[src/rtl/memory_arbiter_pkg.sv]
// Shared types and defaults for the memory arbiter.
// Latency: none (declarations only).
// Backpressure: not applicable.
// Contents: FSM state enum, parameter defaults, wait-counter width.
package memory_arbiter_pkg;

    localparam int DEF_CHANNELS     = 2;
    localparam int DEF_ADDR_WIDTH   = 32;
    localparam int DEF_DATA_WIDTH   = 32;
    localparam int DEF_READ_LATENCY = 1;

    // The wait counter runs 0..READ_LATENCY-1, and READ_LATENCY is at most 4.
    localparam int WAIT_CNT_W = 2;

    typedef enum logic [1:0] {
        ST_IDLE  = 2'd0,
        ST_ISSUE = 2'd1,
        ST_WAIT  = 2'd2,
        ST_DONE  = 2'd3
    } arb_state_t;

endpackage

[src/rtl/memory_arbiter_rr.sv]
// Combinational round-robin picker: one-hot grant for the first requester after last_grant.
// Latency: purely combinational, zero cycles.
// Backpressure: none; grant_o is all-zero when no request is present.
// Ports: req_i (request vector), last_grant_i (index of previous owner), grant_o (one-hot pick).
module round_robin_arbiter #(
    parameter int  CHANNELS = 2,
    localparam int IDX_W    = $clog2(CHANNELS)
) (
    input  logic [CHANNELS-1:0] req_i,
    input  logic [IDX_W-1:0]    last_grant_i,
    output logic [CHANNELS-1:0] grant_o
);

    always_comb begin
        logic [IDX_W:0]   sum;
        logic [IDX_W-1:0] idx;
        logic             found;
        grant_o = '0;
        found   = 1'b0;
        sum     = '0;
        idx     = '0;
        // Search order is last+1, last+2, ... wrapping, ending on last itself.
        for (int k = 1; k <= CHANNELS; k++) begin
            sum = {1'b0, last_grant_i} + (IDX_W+1)'(k);
            if (sum >= (IDX_W+1)'(CHANNELS)) begin
                sum = sum - (IDX_W+1)'(CHANNELS);
            end
            idx = sum[IDX_W-1:0];
            if (!found && req_i[idx]) begin
                grant_o[idx] = 1'b1;
                found        = 1'b1;
            end
        end
    end

endmodule

[src/rtl/memory_arbiter.sv]
// Round-robin arbiter sharing one memory port among CHANNELS requesters, one transaction at a time.
// Latency: write ready 2 cycles after request sampled in IDLE, read ready 2+READ_LATENCY cycles.
// Backpressure: requesters hold req_valid until their req_ready pulse; others wait in IDLE arbitration.
// Ports: clock/reset; req_* per-channel request bundle (slice i = channel i); req_ready/req_rdata
//        completion; mem_* memory port; grant one-hot owner; busy high outside IDLE.
module memory_arbiter
    import memory_arbiter_pkg::*;
#(
    parameter int  CHANNELS     = DEF_CHANNELS,
    parameter int  ADDR_WIDTH   = DEF_ADDR_WIDTH,
    parameter int  DATA_WIDTH   = DEF_DATA_WIDTH,
    parameter int  READ_LATENCY = DEF_READ_LATENCY,
    localparam int STRB_W       = DATA_WIDTH / 8,
    localparam int IDX_W        = $clog2(CHANNELS)
) (
    input  logic                           clock,
    input  logic                           reset,
    input  logic [CHANNELS-1:0]            req_valid,
    input  logic [CHANNELS-1:0]            req_write,
    input  logic [CHANNELS*ADDR_WIDTH-1:0] req_address,
    input  logic [CHANNELS*DATA_WIDTH-1:0] req_wdata,
    input  logic [CHANNELS*STRB_W-1:0]     req_strobe,
    output logic [CHANNELS-1:0]            req_ready,
    output logic [DATA_WIDTH-1:0]          req_rdata,
    output logic [ADDR_WIDTH-1:0]          mem_address,
    output logic                           mem_read,
    output logic                           mem_write,
    output logic [DATA_WIDTH-1:0]          mem_wdata,
    output logic [STRB_W-1:0]              mem_strobe,
    input  logic [DATA_WIDTH-1:0]          mem_rdata,
    output logic [CHANNELS-1:0]            grant,
    output logic                           busy
);

    arb_state_t                state_q, state_d;
    logic [CHANNELS-1:0]       grant_q, grant_d;
    logic [IDX_W-1:0]          last_q, last_d;
    logic                      wr_q, wr_d;
    logic [ADDR_WIDTH-1:0]     addr_q, addr_d;
    logic [DATA_WIDTH-1:0]     wdata_q, wdata_d;
    logic [STRB_W-1:0]         strb_q, strb_d;
    logic [WAIT_CNT_W-1:0]     cnt_q, cnt_d;
    logic [DATA_WIDTH-1:0]     rdata_q, rdata_d;

    logic [CHANNELS-1:0]       rr_grant;
    logic [IDX_W-1:0]          sel_idx;
    logic                      sel_wr;
    logic [ADDR_WIDTH-1:0]     sel_addr;
    logic [DATA_WIDTH-1:0]     sel_wdata;
    logic [STRB_W-1:0]         sel_strb;

    round_robin_arbiter #(.CHANNELS(CHANNELS)) u_rr (
        .req_i        (req_valid),
        .last_grant_i (last_q),
        .grant_o      (rr_grant)
    );

    // One-hot mux of the winning channel's request fields.
    always_comb begin
        sel_idx   = '0;
        sel_wr    = 1'b0;
        sel_addr  = '0;
        sel_wdata = '0;
        sel_strb  = '0;
        for (int i = 0; i < CHANNELS; i++) begin
            if (rr_grant[i]) begin
                sel_idx   = IDX_W'(i);
                sel_wr    = req_write[i];
                sel_addr  = req_address[i*ADDR_WIDTH +: ADDR_WIDTH];
                sel_wdata = req_wdata[i*DATA_WIDTH +: DATA_WIDTH];
                sel_strb  = req_strobe[i*STRB_W +: STRB_W];
            end
        end
    end

    always_comb begin
        state_d = state_q;
        grant_d = grant_q;
        last_d  = last_q;
        wr_d    = wr_q;
        addr_d  = addr_q;
        wdata_d = wdata_q;
        strb_d  = strb_q;
        cnt_d   = cnt_q;
        rdata_d = rdata_q;
        unique case (state_q)
            ST_IDLE: begin
                if (|req_valid) begin
                    grant_d = rr_grant;
                    last_d  = sel_idx;
                    wr_d    = sel_wr;
                    addr_d  = sel_addr;
                    wdata_d = sel_wdata;
                    strb_d  = sel_strb;
                    state_d = ST_ISSUE;
                end
            end
            ST_ISSUE: begin
                cnt_d   = '0;
                state_d = wr_q ? ST_DONE : ST_WAIT;
            end
            ST_WAIT: begin
                // Capture on the edge that closes the last wait cycle.
                if (cnt_q == WAIT_CNT_W'(READ_LATENCY - 1)) begin
                    rdata_d = mem_rdata;
                    state_d = ST_DONE;
                end else begin
                    cnt_d = cnt_q + 1'b1;
                end
            end
            ST_DONE: begin
                grant_d = '0;
                state_d = ST_IDLE;
            end
            default: state_d = ST_IDLE;
        endcase
    end

    always_ff @(posedge clock or negedge reset) begin
        if (!reset) begin
            state_q <= ST_IDLE;
            grant_q <= '0;
            last_q  <= IDX_W'(CHANNELS - 1);
            wr_q    <= 1'b0;
            addr_q  <= '0;
            wdata_q <= '0;
            strb_q  <= '0;
            cnt_q   <= '0;
            rdata_q <= '0;
        end else begin
            state_q <= state_d;
            grant_q <= grant_d;
            last_q  <= last_d;
            wr_q    <= wr_d;
            addr_q  <= addr_d;
            wdata_q <= wdata_d;
            strb_q  <= strb_d;
            cnt_q   <= cnt_d;
            rdata_q <= rdata_d;
        end
    end

    assign busy        = (state_q != ST_IDLE);
    assign mem_read    = (state_q == ST_ISSUE) && !wr_q;
    assign mem_write   = (state_q == ST_ISSUE) &&  wr_q;
    assign mem_address = addr_q;
    assign mem_wdata   = wdata_q;
    assign mem_strobe  = strb_q;
    assign grant       = grant_q;
    assign req_ready   = (state_q == ST_DONE) ? grant_q : '0;
    assign req_rdata   = rdata_q;

endmodule

[config.mk]
export PLATFORM = asap7
export DESIGN_NAME = memory_arbiter
export DESIGN_NICKNAME = d
export VERILOG_FILES = /design/src/rtl/memory_arbiter_pkg.sv /design/src/rtl/memory_arbiter_rr.sv /design/src/rtl/memory_arbiter.sv
export SDC_FILE = /design/constraint.sdc
export NUM_CORES = 1
export LEC_CHECK = 0
export BUFFER_PORTS_ARGS = -buffer_cell BUFx2_ASAP7_75t_R
export CAP_MARGIN = 40
export CORE_ASPECT_RATIO = 1.75
export CORE_MARGIN = 1
export CORE_UTILIZATION = 42
export CORNER = BC
export CTS_BUF_LIST = BUFx16f_ASAP7_75t_R
export CTS_CLUSTER_DIAMETER = 25
export DETAILED_ROUTE_END_ITERATION = 8
export PLACE_DENSITY = 0.76
export SLEW_MARGIN = 25
export SYNTH_ARGS = -nofsm -noshare
export SYNTH_HDL_FRONTEND = slang
export SYNTH_HIERARCHICAL = 1
export SYNTH_MINIMUM_KEEP_SIZE = 0
export SYNTH_SLANG_ARGS = --single-unit
export TNS_END_PERCENT = 5
[constraint.sdc]
# times in ps, capacitances in fF
create_clock -name clock -period 210 [get_ports clock]
set_input_delay 42 -clock clock [delete_from_list [all_inputs] [get_ports clock]]
set_output_delay 42 -clock clock [all_outputs]
set_load 0.5 [all_outputs]
==> implementation parameters, run 1 <==
Parameter                              Value

Outcome
  Outcome ... finished, final reports clean

Detailed routing
  Number of detailed-route iterations in the first pass ... 4
  Post-route antenna net violation count ... 0
  M3 routed wirelength ... 876 um
  Number of DRC markers after the initial detailed-route iteration ... between 150 and 200
  M2 wire length ... 641 um
  Detailed-routed wire length on M4 ... 274 um
  Via count of the routed design ... 6228
  DRC errors left ... 0
  Average wire per cell in the routed design ... 1.94 um
  Routed wire length ... 1960 um
  Routed vias/inst ... 6.17

Die
  Starting utilization of the core area ... 42.7%
  FP Rows ... 65
  Die outline width ... around 12 um
  Die height ... 19.7 um
  Area enclosed by the die boundary ... between 200 and 250 sq um
  I/O pin total ... approximately 280
  Total core area ... 176 sq um

Clocking
  H-tree levels ... 3
  Clock tree from TritonCTS ... built
  CTS-repair resized insts ... 0
  Latest clock arrival within the worst-skew pair ... 39 ps
  Bufs on Longest Clock Path ... 2
  Total of hold buffers inserted after clock tree synthesis ... 0
  Root buffer selected by CTS ... BUFx16f_ASAP7_75t_R
  CTS Buf Count ... 9
  Clock Sink Count ... 108
  Clock-pin slew reported for the worst setup and hold paths after clock tree synthesis ... 10 ps
  Post-CTS Setup Bufs ... 0

Final layout
  Ant. Diodes ... 0
  Fraction of layout cells with a size suffix above 1 ... between 40% and 50%
  Layout area overhead ... 41.4%
  Number of filler instances in the final layout ... 993
  Layout net count ... roughly 1000
  Area of all sequential standard cells ... just over 40 sq um
  Commonest non-fill, non-tap cells in the layout ... 280 x BUFx2_ASAP7_75t_R, 110 x INVx1_ASAP7_75t_R, 108 x DFFASRHQNx1_ASAP7_75t_R, 108 x TIEHIx1_ASAP7_75t_R, 71 x OA21x2_ASAP7_75t_R
  Multi-input logic area ... 25.9 sq um
  Most common library cell in the layout ignoring fill and taps ... BUFx2_ASAP7_75t_R
  Cell Count, Final, Fillers Out ... 1010

Timing
  Fin crit share ... just under 100%
  Max-slew violation count ... 0
  Time the worst path needs with I/O delays and setup ... 205 ps
  Final Hold Fails ... 0
  Slew of the pin with the lowest slew margin ... about 86 ps
  Clock Skew ... 4.19 ps
  Post-route setup TNS ... 0 ps
  Setup repair after global routing missed its margin ... no
  Maximum achievable frequency ... 4890 MHz
  Slew HR ... 73.1%
  Final setup viols ... 0

Power
  IR drop worst, VDD ... 0.0162 V
  Lkg Pwr ... 45.7 nW
  Power density normalized to cell area ... 41100 nW/um^2

Synth
  Post-synthesis compound-gate area fraction ... 28.2%
  Adder and majority gate portion of the synthesized area ... 0%
  Seq/Total Area, Yosys ... 54.4%
  Number of distinct standard cells referenced by the synthesized netlist ... 24
  Post-synthesis share of cell area spent on xor and xnor gates ... less than 1%
  Simple-gate share of the synthesized area ... 6.03%
  Ys Warns ... 33
  Post-Synthesis Mean Instance Area ... ~0.15 sq um
  Combinational family with the most area after synthesis ... compound AO/OA/AOI/OAI gates
  Syn Std Cell Area ... 75.2 sq um
  Register bit total from synthesis ... between 100 and 150
  Number of cells produced by synthesis ... 493

Placement
  Buffers added on ports ... between 200 and 300
  Final weighted congestion in routability-driven placement ... ~0.56
  HPWL reported at the end of detailed placement ... about 1500 um
  Post-placement cell count ... 991

GRT
  Maximum number of pins on one net before global-route repair ... 50
  Remaining global-route overflow ... 0
  Total routing resource utilization after global routing ... 9.87%
  Via count of the first global-routing pass ... 5836
  Wire length of the first global-routing pass ... 3000 um

Critical path
  Critical Path AT ... 163 ps
  Type of the setup path with the least slack ... reg2out
  Data required, critical path ... 168 ps
  Nature of the critical path startpoint ... register
  Maximum fanout encountered on the critical timing path ... 8
  Crit end category ... output pin

Hold path
  Worst hold path type ... in2async

Run
  MaxCap Viol Count ... 0
-- critical path: stages, from the launching register on --
cell	delay, ps
DFFASRHQNx1_ASAP7_75t_R	57
BUFx3_ASAP7_75t_R	27
OR3x1_ASAP7_75t_R	21
INVx1_ASAP7_75t_R	6
BUFx2_ASAP7_75t_R	12
-- sequential cells by signal (all words and copies together), names as in the netlist --
register / flops
grant: 2
cnt_q: 2
wr_q: 1
mem_wdata: 32
req_rdata: 32
state_q: 2
last_q: 1
mem_strobe: 4
mem_address: 32
-- cell usage after synthesis, drive strengths merged --
cell | number | share of area [%]
AOI21 | 2 | 0.31
AO21 | 35 | 4.1
DFFASRHQN | 108 | 54
AND2 | 3 | 0.43
NAND2 | 3 | 0.35
OA211 | 1 | 0.16
BUF | 38 | 4.5
INV | 112 | 6.6
OA21 | 71 | 9.6
AO221 | 68 | 13
TIEHI | 1 | 0.058
AO32 | 2 | 0.31
OAI21 | 2 | 0.31
NOR2 | 32 | 3.7
AND4 | 1 | 0.14
XOR2 | 1 | 0.21
OR3 | 5 | 0.58
AND3 | 7 | 0.81
AO22 | 1 | 0.17
-- cell families (layout without fill, tap and decap cells) --
kind of cell | count (synthesis) | count (layout)
AND/OR/NAND/NOR | 51 | 51
flip-flops | 108 | 108
buffers and inverters | 150 | 430
AO/OA/AOI/OAI | 182 | 182
other | 1 | 108
XOR/XNOR | 1 | 1
-- final timing paths --
kind / slack, ps / to / cells after the start / from
worst min register to register: 49 / mem_address[23]$_DFFE_PN0P_ / 2 / mem_address[23]$_DFFE_PN0P_
max in group asynchronous: 146 / last_q$_DFFE_PN1P_ / 2 / reset
worst max-delay path: 5 / req_ready[0] / 4 / state_q[1]$_DFFE_PN0P_
worst max register to register: 22 / mem_address[2]$_DFFE_PN0P_ / 5 / state_q[1]$_DFFE_PN0P_
worst min-delay path: 3 / req_rdata[16]$_DFFE_PN0P_ / 1 / reset
min in group clock: 16 / req_rdata[28]$_DFFE_PN0P_ / 2 / mem_rdata[28]
-- routing by layer --
metal	vias up	track usage, %	share of wire (%)
M3	521	18.4	45
M7	-	0	0
M4	150	4.77	14
M5	0	5.20	8.5
M6	0	0	0
M1	2325	-	-
M2	3232	20.6	33
-- area by class of cell --
cell class | instances | area share (%)
tie | 108 | 4.44
timing repair buffer | 302 | 21.4
multi-input combinational | 234 | 24.3
sequential | 108 | 38.5
tap | 130 | 3.56
clock inverter | 7 | 0.411
clock buffer | 9 | 2.71
inverter | 112 | 4.65
-- power breakdown --
group	total, mW	internal (mW)	switching [mW]
Clock	0.699	0.401	0.298
Sequential	1.57	1.39	0.179
Combinational	2.11	1.18	0.928
-- metrics by stage --
stage | total power [mW] | area, sq um | hold WS [ps] | utilization [%] | setup WS (ps)
2_1_floorplan | 3.06 | 79.9 | 16.2 | - | 30.5
3_3_place_gp | 3.67 | 103 | 47.3 | 58.3 | 24.3
3_5_place_dp | 3.69 | 103 | 47.1 | 58.3 | 24.6
4_1_cts | 4.38 | 106 | 2.19 | 60.2 | 3.33
5_1_grt | 4.53 | 106 | 1.72 | 60.3 | 0.208
6_report | 4.37 | 106 | 2.95 | 60.3 | 5.41
(Power assumes the default switching activity.)
==> inputs of run 2 (changes only) <==
Clock period 210 ps to 200 ps, I/O delays scaled along.
==> implementation parameters, run 2 (synthesis gave the netlist of run 1 again) <==
Parameter                              Value

Outcome
  Outcome ... finished, final reports clean

Timing
  Final setup viols ... 0 (unchanged)
  Maximum achievable frequency ... between 5000 and 6000 MHz
  Final Hold Fails ... 0 (unchanged)
  Fin crit share ... 96.5%
  Setup repair after global routing missed its margin ... no
  Clock Skew ... 2.67 ps (-1.52 ps)
  Max-slew violation count ... 0 (unchanged)
  Slew of the pin with the lowest slew margin ... 82.8 ps (-3.23 ps)
  Post-route setup TNS ... 0 ps (unchanged)
  Time the worst path needs with I/O delays and setup ... 193 ps
  Slew HR ... 74.1% (+1.0 points)

Power
  IR drop worst, VDD ... 0.0142 V (-12%)
  Pwr Total ... 4.60 mW (+5.2%)
  Power density normalized to cell area ... 43000 nW/um^2 (+4.5%)
  Lkg Pwr ... 46.4 nW (+1.5%)

Clocking
  Latest clock arrival within the worst-skew pair ... 38 ps (about the same)
  Clock-pin slew reported for the worst setup and hold paths after clock tree synthesis ... 11 ps (about the same)
  CTS-repair resized insts ... 0 (unchanged)
  CTS Buf Count ... 9 (unchanged)
  Root buffer selected by CTS ... BUFx16f_ASAP7_75t_R
  H-tree levels ... 3 (unchanged)
  Bufs on Longest Clock Path ... 2 (unchanged)
  Clock tree from TritonCTS ... built
  Post-CTS Setup Bufs ... 1 (+1)
  Clock Sink Count ... 108 (unchanged)
  Total of hold buffers inserted after clock tree synthesis ... 0 (unchanged)

Final layout
  Most common library cell in the layout ignoring fill and taps ... BUFx2_ASAP7_75t_R
  Layout net count ... 1052 (+0.29%)
  Fraction of layout cells with a size suffix above 1 ... 45.1% (about the same)
  Ant. Diodes ... 0 (unchanged)
  Layout area overhead ... 42.3%
  Commonest non-fill, non-tap cells in the layout ... 280 x BUFx2_ASAP7_75t_R, 112 x INVx1_ASAP7_75t_R, 108 x DFFASRHQNx1_ASAP7_75t_R, 108 x TIEHIx1_ASAP7_75t_R, 71 x OA21x2_ASAP7_75t_R

Detailed routing
  Routed vias/inst ... 6.22 (+0.87%)
  Highest metal used ... M5
  M3 routed wirelength ... 910 um (+3.9%)
  Average wire per cell in the routed design ... 1.96 um (+1.0%)
  Routed wire length ... 1990 um (+1.3%)
  Number of DRC markers after the initial detailed-route iteration ... 164 (-17%)
  Detailed-routed wire length on M4 ... 263 um (-4.0%)
  M2 wire length ... 651 um (+1.6%)
  DRC errors left ... 0 (unchanged)
  Via count of the routed design ... 6301 (+1.2%)
  Number of detailed-route iterations in the first pass ... 4 (unchanged)
  Post-route antenna net violation count ... 0 (unchanged)

Critical path
  Critical Path AT ... 153 ps (-10 ps)
  Nature of the critical path startpoint ... register
  Type of the setup path with the least slack ... reg2out
  Maximum fanout encountered on the critical timing path ... 10 (+2)
  Data required, critical path ... 160 ps (-8 ps)
  Worst path max stage delay ... 49 ps (-8 ps)
  CP bufs+invs ... 3 (unchanged)
  Family of cells with the greatest summed delay on the critical path ... flip-flops
  Library cell contributing the largest single delay on the critical path ... DFFASRHQNx1_ASAP7_75t_R
  Cell chain of the critical path ... BUFx3, OR3x1, INVx1, BUFx2
  Crit end category ... output pin

Die
  Starting utilization of the core area ... 42.7% (unchanged)
  Die outline width ... 12.1 um (unchanged)
  FP Rows ... 65 (unchanged)
  I/O pin total ... 281 (unchanged)
  Die height ... 19.7 um (unchanged)
  Total core area ... 176 sq um (unchanged)
  Area enclosed by the die boundary ... 239 sq um (unchanged)

GRT
  Wire length of the first global-routing pass ... 3010 um (+0.33%)
  Maximum number of pins on one net before global-route repair ... 52 (+4.0%)
  Remaining global-route overflow ... 0 (unchanged)
  Total routing resource utilization after global routing ... 9.92% (+0.046 points)
  Via count of the first global-routing pass ... 5836 (unchanged)

Run
  MaxCap Viol Count ... 0 (unchanged)

Hold path
  Worst hold path type ... in2async

Placement
  Buffers added on ports ... 280 (unchanged)
  Final weighted congestion in routability-driven placement ... 0.560 (+0.11%)
  HPWL reported at the end of detailed placement ... 1590 um (+3.0%)
==> run 2: routing by layer <==
layer / track usage [%] / up-vias
M4: 3.99 / 142
M7: 0 / -
M1: - / 2331
M6: 0 / 0
M5: 5.38 / 0
M3: 18.7 / 544
M2: 21.1 / 3284
==> run 2: worst reg2reg max path: stages (launching register included) <==
cell and delay (ps):
DFFASRHQNx1_ASAP7_75t_R 38, INVx1_ASAP7_75t_R 12, AOI21x1_ASAP7_75t_R 18, BUFx6f_ASAP7_75t_R 22
AO221x1_ASAP7_75t_R 60, OA21x2_ASAP7_75t_R 16
==> run 2: path summary, 6_finish.rpt <==
| kind | start | slack, ps | end | cells after the start |
|---|---|---|---|---|
| setup / recovery | state_q[1]$_DFFE_PN0P_ | 7 | req_ready[1] | 4 |
| hold reg to reg | mem_wdata[7]$_DFFE_PN0P_ | 49 | mem_wdata[7]$_DFFE_PN0P_ | 2 |
| max in group asynchronous | reset | 129 | mem_address[24]$_DFFE_PN0P_ | 2 |
| min in group clock | mem_rdata[28] | 14 | req_rdata[28]$_DFFE_PN0P_ | 2 |
| setup reg to reg | last_q$_DFFE_PN1P_ | 20 | mem_wdata[10]$_DFFE_PN0P_ | 5 |
| hold / removal | reset | 7 | mem_strobe[1]$_DFFE_PN0P_ | 1 |
==> run 2: stage by stage <==
| stage | setup WS [ps] | hold WS [ps] | util (%) | cells | area [sq um] |
|---|---|---|---|---|---|
| final | 6.91 | 7.30 | 60.7 | 1013 | 107 |
| after global routing | 0.563 | 6.64 | 60.7 | 1013 | 107 |
| after CTS | 0.545 | 5.23 | 60.6 | 1011 | 107 |
| after detailed placement | 21.6 | 45.9 | 58.7 | 994 | 103 |
| after global placement | 21.6 | 45.8 | 58.7 | 994 | 103 |
| after floorplan | 20.5 | 14.2 | - | 600 | 79.9 |
==> run 2: final cells by class <==
class	instances	area [sq um]
Tie cell	108	4.72
Clock buffer	9	2.89
Timing Repair Buffer	305	23.5
Clock inverter	7	0.365
Sequential cell	108	40.9
Tap cell	130	3.79
Multi-Input combinational cell	234	25.9
Fill cell	944	69.3
Inverter	112	4.94
==> run 2: power by group <==
| part | switching [mW] | internal (mW) | leakage, nW |
|---|---|---|---|
| sequential | 0.185 | 1.46 | 12.7 |
| clock | 0.298 | 0.418 | 3.11 |
| combinational | 0.984 | 1.26 | 30.6 |
| total | 1.47 | 3.13 | 46.4 |
==> inputs of run 3 (changes only) <==
Settings changed: PLACE_DENSITY 0.76 to 0.73.
==> implementation parameters, run 3 (synthesis gave the netlist of run 1 again) <==
Parameter                              Value

Die
  FP Rows ... 65 (unchanged)
  I/O pin total ... 281 (unchanged)
  Area enclosed by the die boundary ... 239 sq um (unchanged)
  Starting utilization of the core area ... 42.7% (unchanged)
  Die outline width ... 12.1 um (unchanged)
  Die height ... 19.7 um (unchanged)
  Total core area ... 176 sq um (unchanged)

Power
  Pwr Total ... 4.63 mW (+0.56%)
  Power share of the combinational group ... 48.5% (-0.2 points)
  P_sw ... 1.49 mW (+1.6%)
  Net Sw Frac ... 32.2% (+0.33 points)
  IR drop worst, VDD ... 0.0124 V (-13%)
  Portion of total power attributed to sequential cells ... 35.6% (about the same)
  Design internal power ... 3.14 mW (about the same)
  Part of the power in the clock network ... 15.9% (+0.4 points)
  Lkg Pwr ... 46.2 nW (-0.48%)
  Power density normalized to cell area ... 43300 nW/um^2 (+0.74%)

Timing
  Clock Skew ... 2.87 ps (+0.205 ps)
  Slew of the pin with the lowest slew margin ... 87.3 ps (+4.55 ps)
  Time the worst path needs with I/O delays and setup ... 192 ps (-1.04 ps)
  Final Hold Fails ... 0 (unchanged)
  Post-route setup slack ... 7.96 ps (+1.04 ps)
  Maximum achievable frequency ... 5210 MHz (+0.54%)
  Fin crit share ... 96.0% (-0.52 points)
  Setup repair after global routing missed its margin ... no
  Max-slew violation count ... 0 (unchanged)
  Slew HR ... 72.7% (-1.4 points)
  Final setup viols ... 0 (unchanged)
  Post-route setup TNS ... 0 ps (unchanged)

Final layout
  Fraction of layout cells with a size suffix above 1 ... 45.2% (+0.16 points)
  Ant. Diodes ... 0 (unchanged)
  Layout area overhead ... 42.0%
  Layout net count ... 1051 (-0.095%)
  Final Cell Area ... 107 sq um (-0.18%)
  Final core occ ... 60.6% (-0.11 points)
  Commonest non-fill, non-tap cells in the layout ... 280 x BUFx2_ASAP7_75t_R, 110 x INVx1_ASAP7_75t_R, 108 x DFFASRHQNx1_ASAP7_75t_R, 108 x TIEHIx1_ASAP7_75t_R, 71 x OA21x2_ASAP7_75t_R
  Most common library cell in the layout ignoring fill and taps ... BUFx2_ASAP7_75t_R

Clocking
  Bufs on Longest Clock Path ... 2 (unchanged)
  Root buffer selected by CTS ... BUFx16f_ASAP7_75t_R
  Total of hold buffers inserted after clock tree synthesis ... 0 (unchanged)
  Clock Sink Count ... 108 (unchanged)
  Latest clock arrival within the worst-skew pair ... 38 ps (about the same)
  H-tree levels ... 3 (unchanged)
  Clock tree from TritonCTS ... built
  Clock-pin slew reported for the worst setup and hold paths after clock tree synthesis ... 10 ps (about the same)
  CTS Buf Count ... 9 (unchanged)

GRT
  Wire length of the first global-routing pass ... 3100 um (+2.9%)
  Total routing resource utilization after global routing ... 10.3% (+0.33 points)
  Maximum number of pins on one net before global-route repair ... 71 (+37%)
  Remaining global-route overflow ... 0 (unchanged)
  Via count of the first global-routing pass ... 6023 (+3.2%)

Hold path
  Cell depth of the worst min-delay path ... 2
  Worst-case hold path end point ... req_rdata[24]$_DFFE_PN0P_
  Worst hold path type ... in2reg
  Hold_sp ... mem_rdata[24]

Detailed routing
  Post-route antenna net violation count ... 0 (unchanged)
  Routed vias/inst ... 6.28 (+0.96%)
  Routed wire length ... 2020 um (+1.8%)
  DRC errors left ... 0 (unchanged)
  Via count of the routed design ... 6355 (+0.86%)
  Average wire per cell in the routed design ... 2.00 um (+1.9%)
  Number of DRC markers after the initial detailed-route iteration ... 187 (+14%)
  Number of detailed-route iterations in the first pass ... 4 (unchanged)

Critical path
  Family of cells with the greatest summed delay on the critical path ... flip-flops
  Worst r2r path cells ... 5 (unchanged)
  Maximum fanout encountered on the critical timing path ... 10 (unchanged)
  Data required, critical path ... 160 ps (about the same)
  Cell chain of the critical path ... BUFx6f, OR3x1, INVx1, BUFx2
  Terminus of the critical flop-to-flop path ... mem_wdata[11]$_DFFE_PN0P_
  Worst reg2reg startpoint ... state_q[1]$_DFFE_PN0P_
  Nature of the critical path startpoint ... register
  Critical Path AT ... 152 ps (about the same)
  Worst path max stage delay ... 52 ps (+3 ps)
  Library cell contributing the largest single delay on the critical path ... DFFASRHQNx1_ASAP7_75t_R
  Setup slack of the most critical reg-to-reg path ... 10 ps (-9 ps)
  Type of the setup path with the least slack ... reg2out
  CP bufs+invs ... 3 (unchanged)
  Crit end category ... output pin

Placement
  Setup Slack @ Placement ... 16.0 ps (-5.67 ps)
  HPWL reported at the end of detailed placement ... 1590 um (-0.20%)
  Buffers added on ports ... 280 (unchanged)
  Placed cell area ... 103 sq um (-0.37%)
  Final weighted congestion in routability-driven placement ... 0.564 (+0.66%)

Outcome
  Outcome ... finished, final reports clean

Run
  MaxCap Viol Count ... 0 (unchanged)
run 3: changes by cell type in the layout (fill, tap and decap cells not counted), sizes merged:
cell  previous run  this run
BUF            314       313
run 3: metal layers:
| metal | global-route usage (%) | wire [um] | up-vias |
|---|---|---|---|
| M7 | 0 | 0 | - |
| M6 | 0 | 0 | 0 |
| M5 | 5.18 | 154 | 4 |
| M4 | 5.12 | 284 | 146 |
| M3 | 19.4 | 919 | 517 |
| M2 | 21.2 | 661 | 3359 |
| M1 | - | - | 2329 |
run 3: per-stage QoR:
| step | instances | hold WS (ps) |
|---|---|---|
| floorplan | 600 | 14.2 |
| global placement | 993 | 49.0 |
| detailed placement | 993 | 48.6 |
| CTS | 1010 | 12.8 |
| global route | 1012 | 11.6 |
| finish | 1012 | 13.6 |
run 3: area by class of cell:
| type | instances | area [sq um] |
|---|---|---|
| Multi-Input combinational cell | 234 | 25.9 |
| Tap cell | 130 | 3.79 |
| Clock buffer | 9 | 2.89 |
| Fill cell | 931 | 69.5 |
| Sequential cell | 108 | 40.9 |
| Tie cell | 108 | 4.72 |
| Clock inverter | 7 | 0.437 |
| Inverter | 112 | 4.94 |
| Timing Repair Buffer | 304 | 23.2 |
run 3: power groups by stage:
stage	logic (mW)	clock network, mW	registers, mW
final	2.24	0.734	1.65
after global routing	2.36	0.766	1.67
after CTS	2.24	0.741	1.65
after detailed placement	2.22	0	1.67
after global placement	2.20	0	1.66
after floorplan	1.58	0	1.64
run 3: what timing repair did:
| item | in CTS | in global routing |
|---|---|---|
| resized for setup | 1 | 1 |
| endpoints found under the hold margin | 0 | 0 |
| setup endpoints to repair | 4 | 4 |
| cloned | 0 | 0 |
| setup buffers | 1 | 2 |
run 3: worst max-delay path by stage:
stage	startpoint	endpoint	slack [ps]	depth (start not counted)
finish	state_q[1]$_DFFE_PN0P_	req_ready[1]	8	4
global route	state_q[0]$_DFFE_PN0P_	mem_read	2	4
CTS	state_q[1]$_DFFE_PN0P_	req_ready[1]	1	4
detailed placement	req_valid[1]	mem_wdata[5]$_DFFE_PN0P_	16	8
global placement	req_valid[1]	mem_address[3]$_DFFE_PN0P_	18	8
floorplan	last_q$_DFFE_PN1P_	mem_wdata[10]$_DFFE_PN0P_	21	8
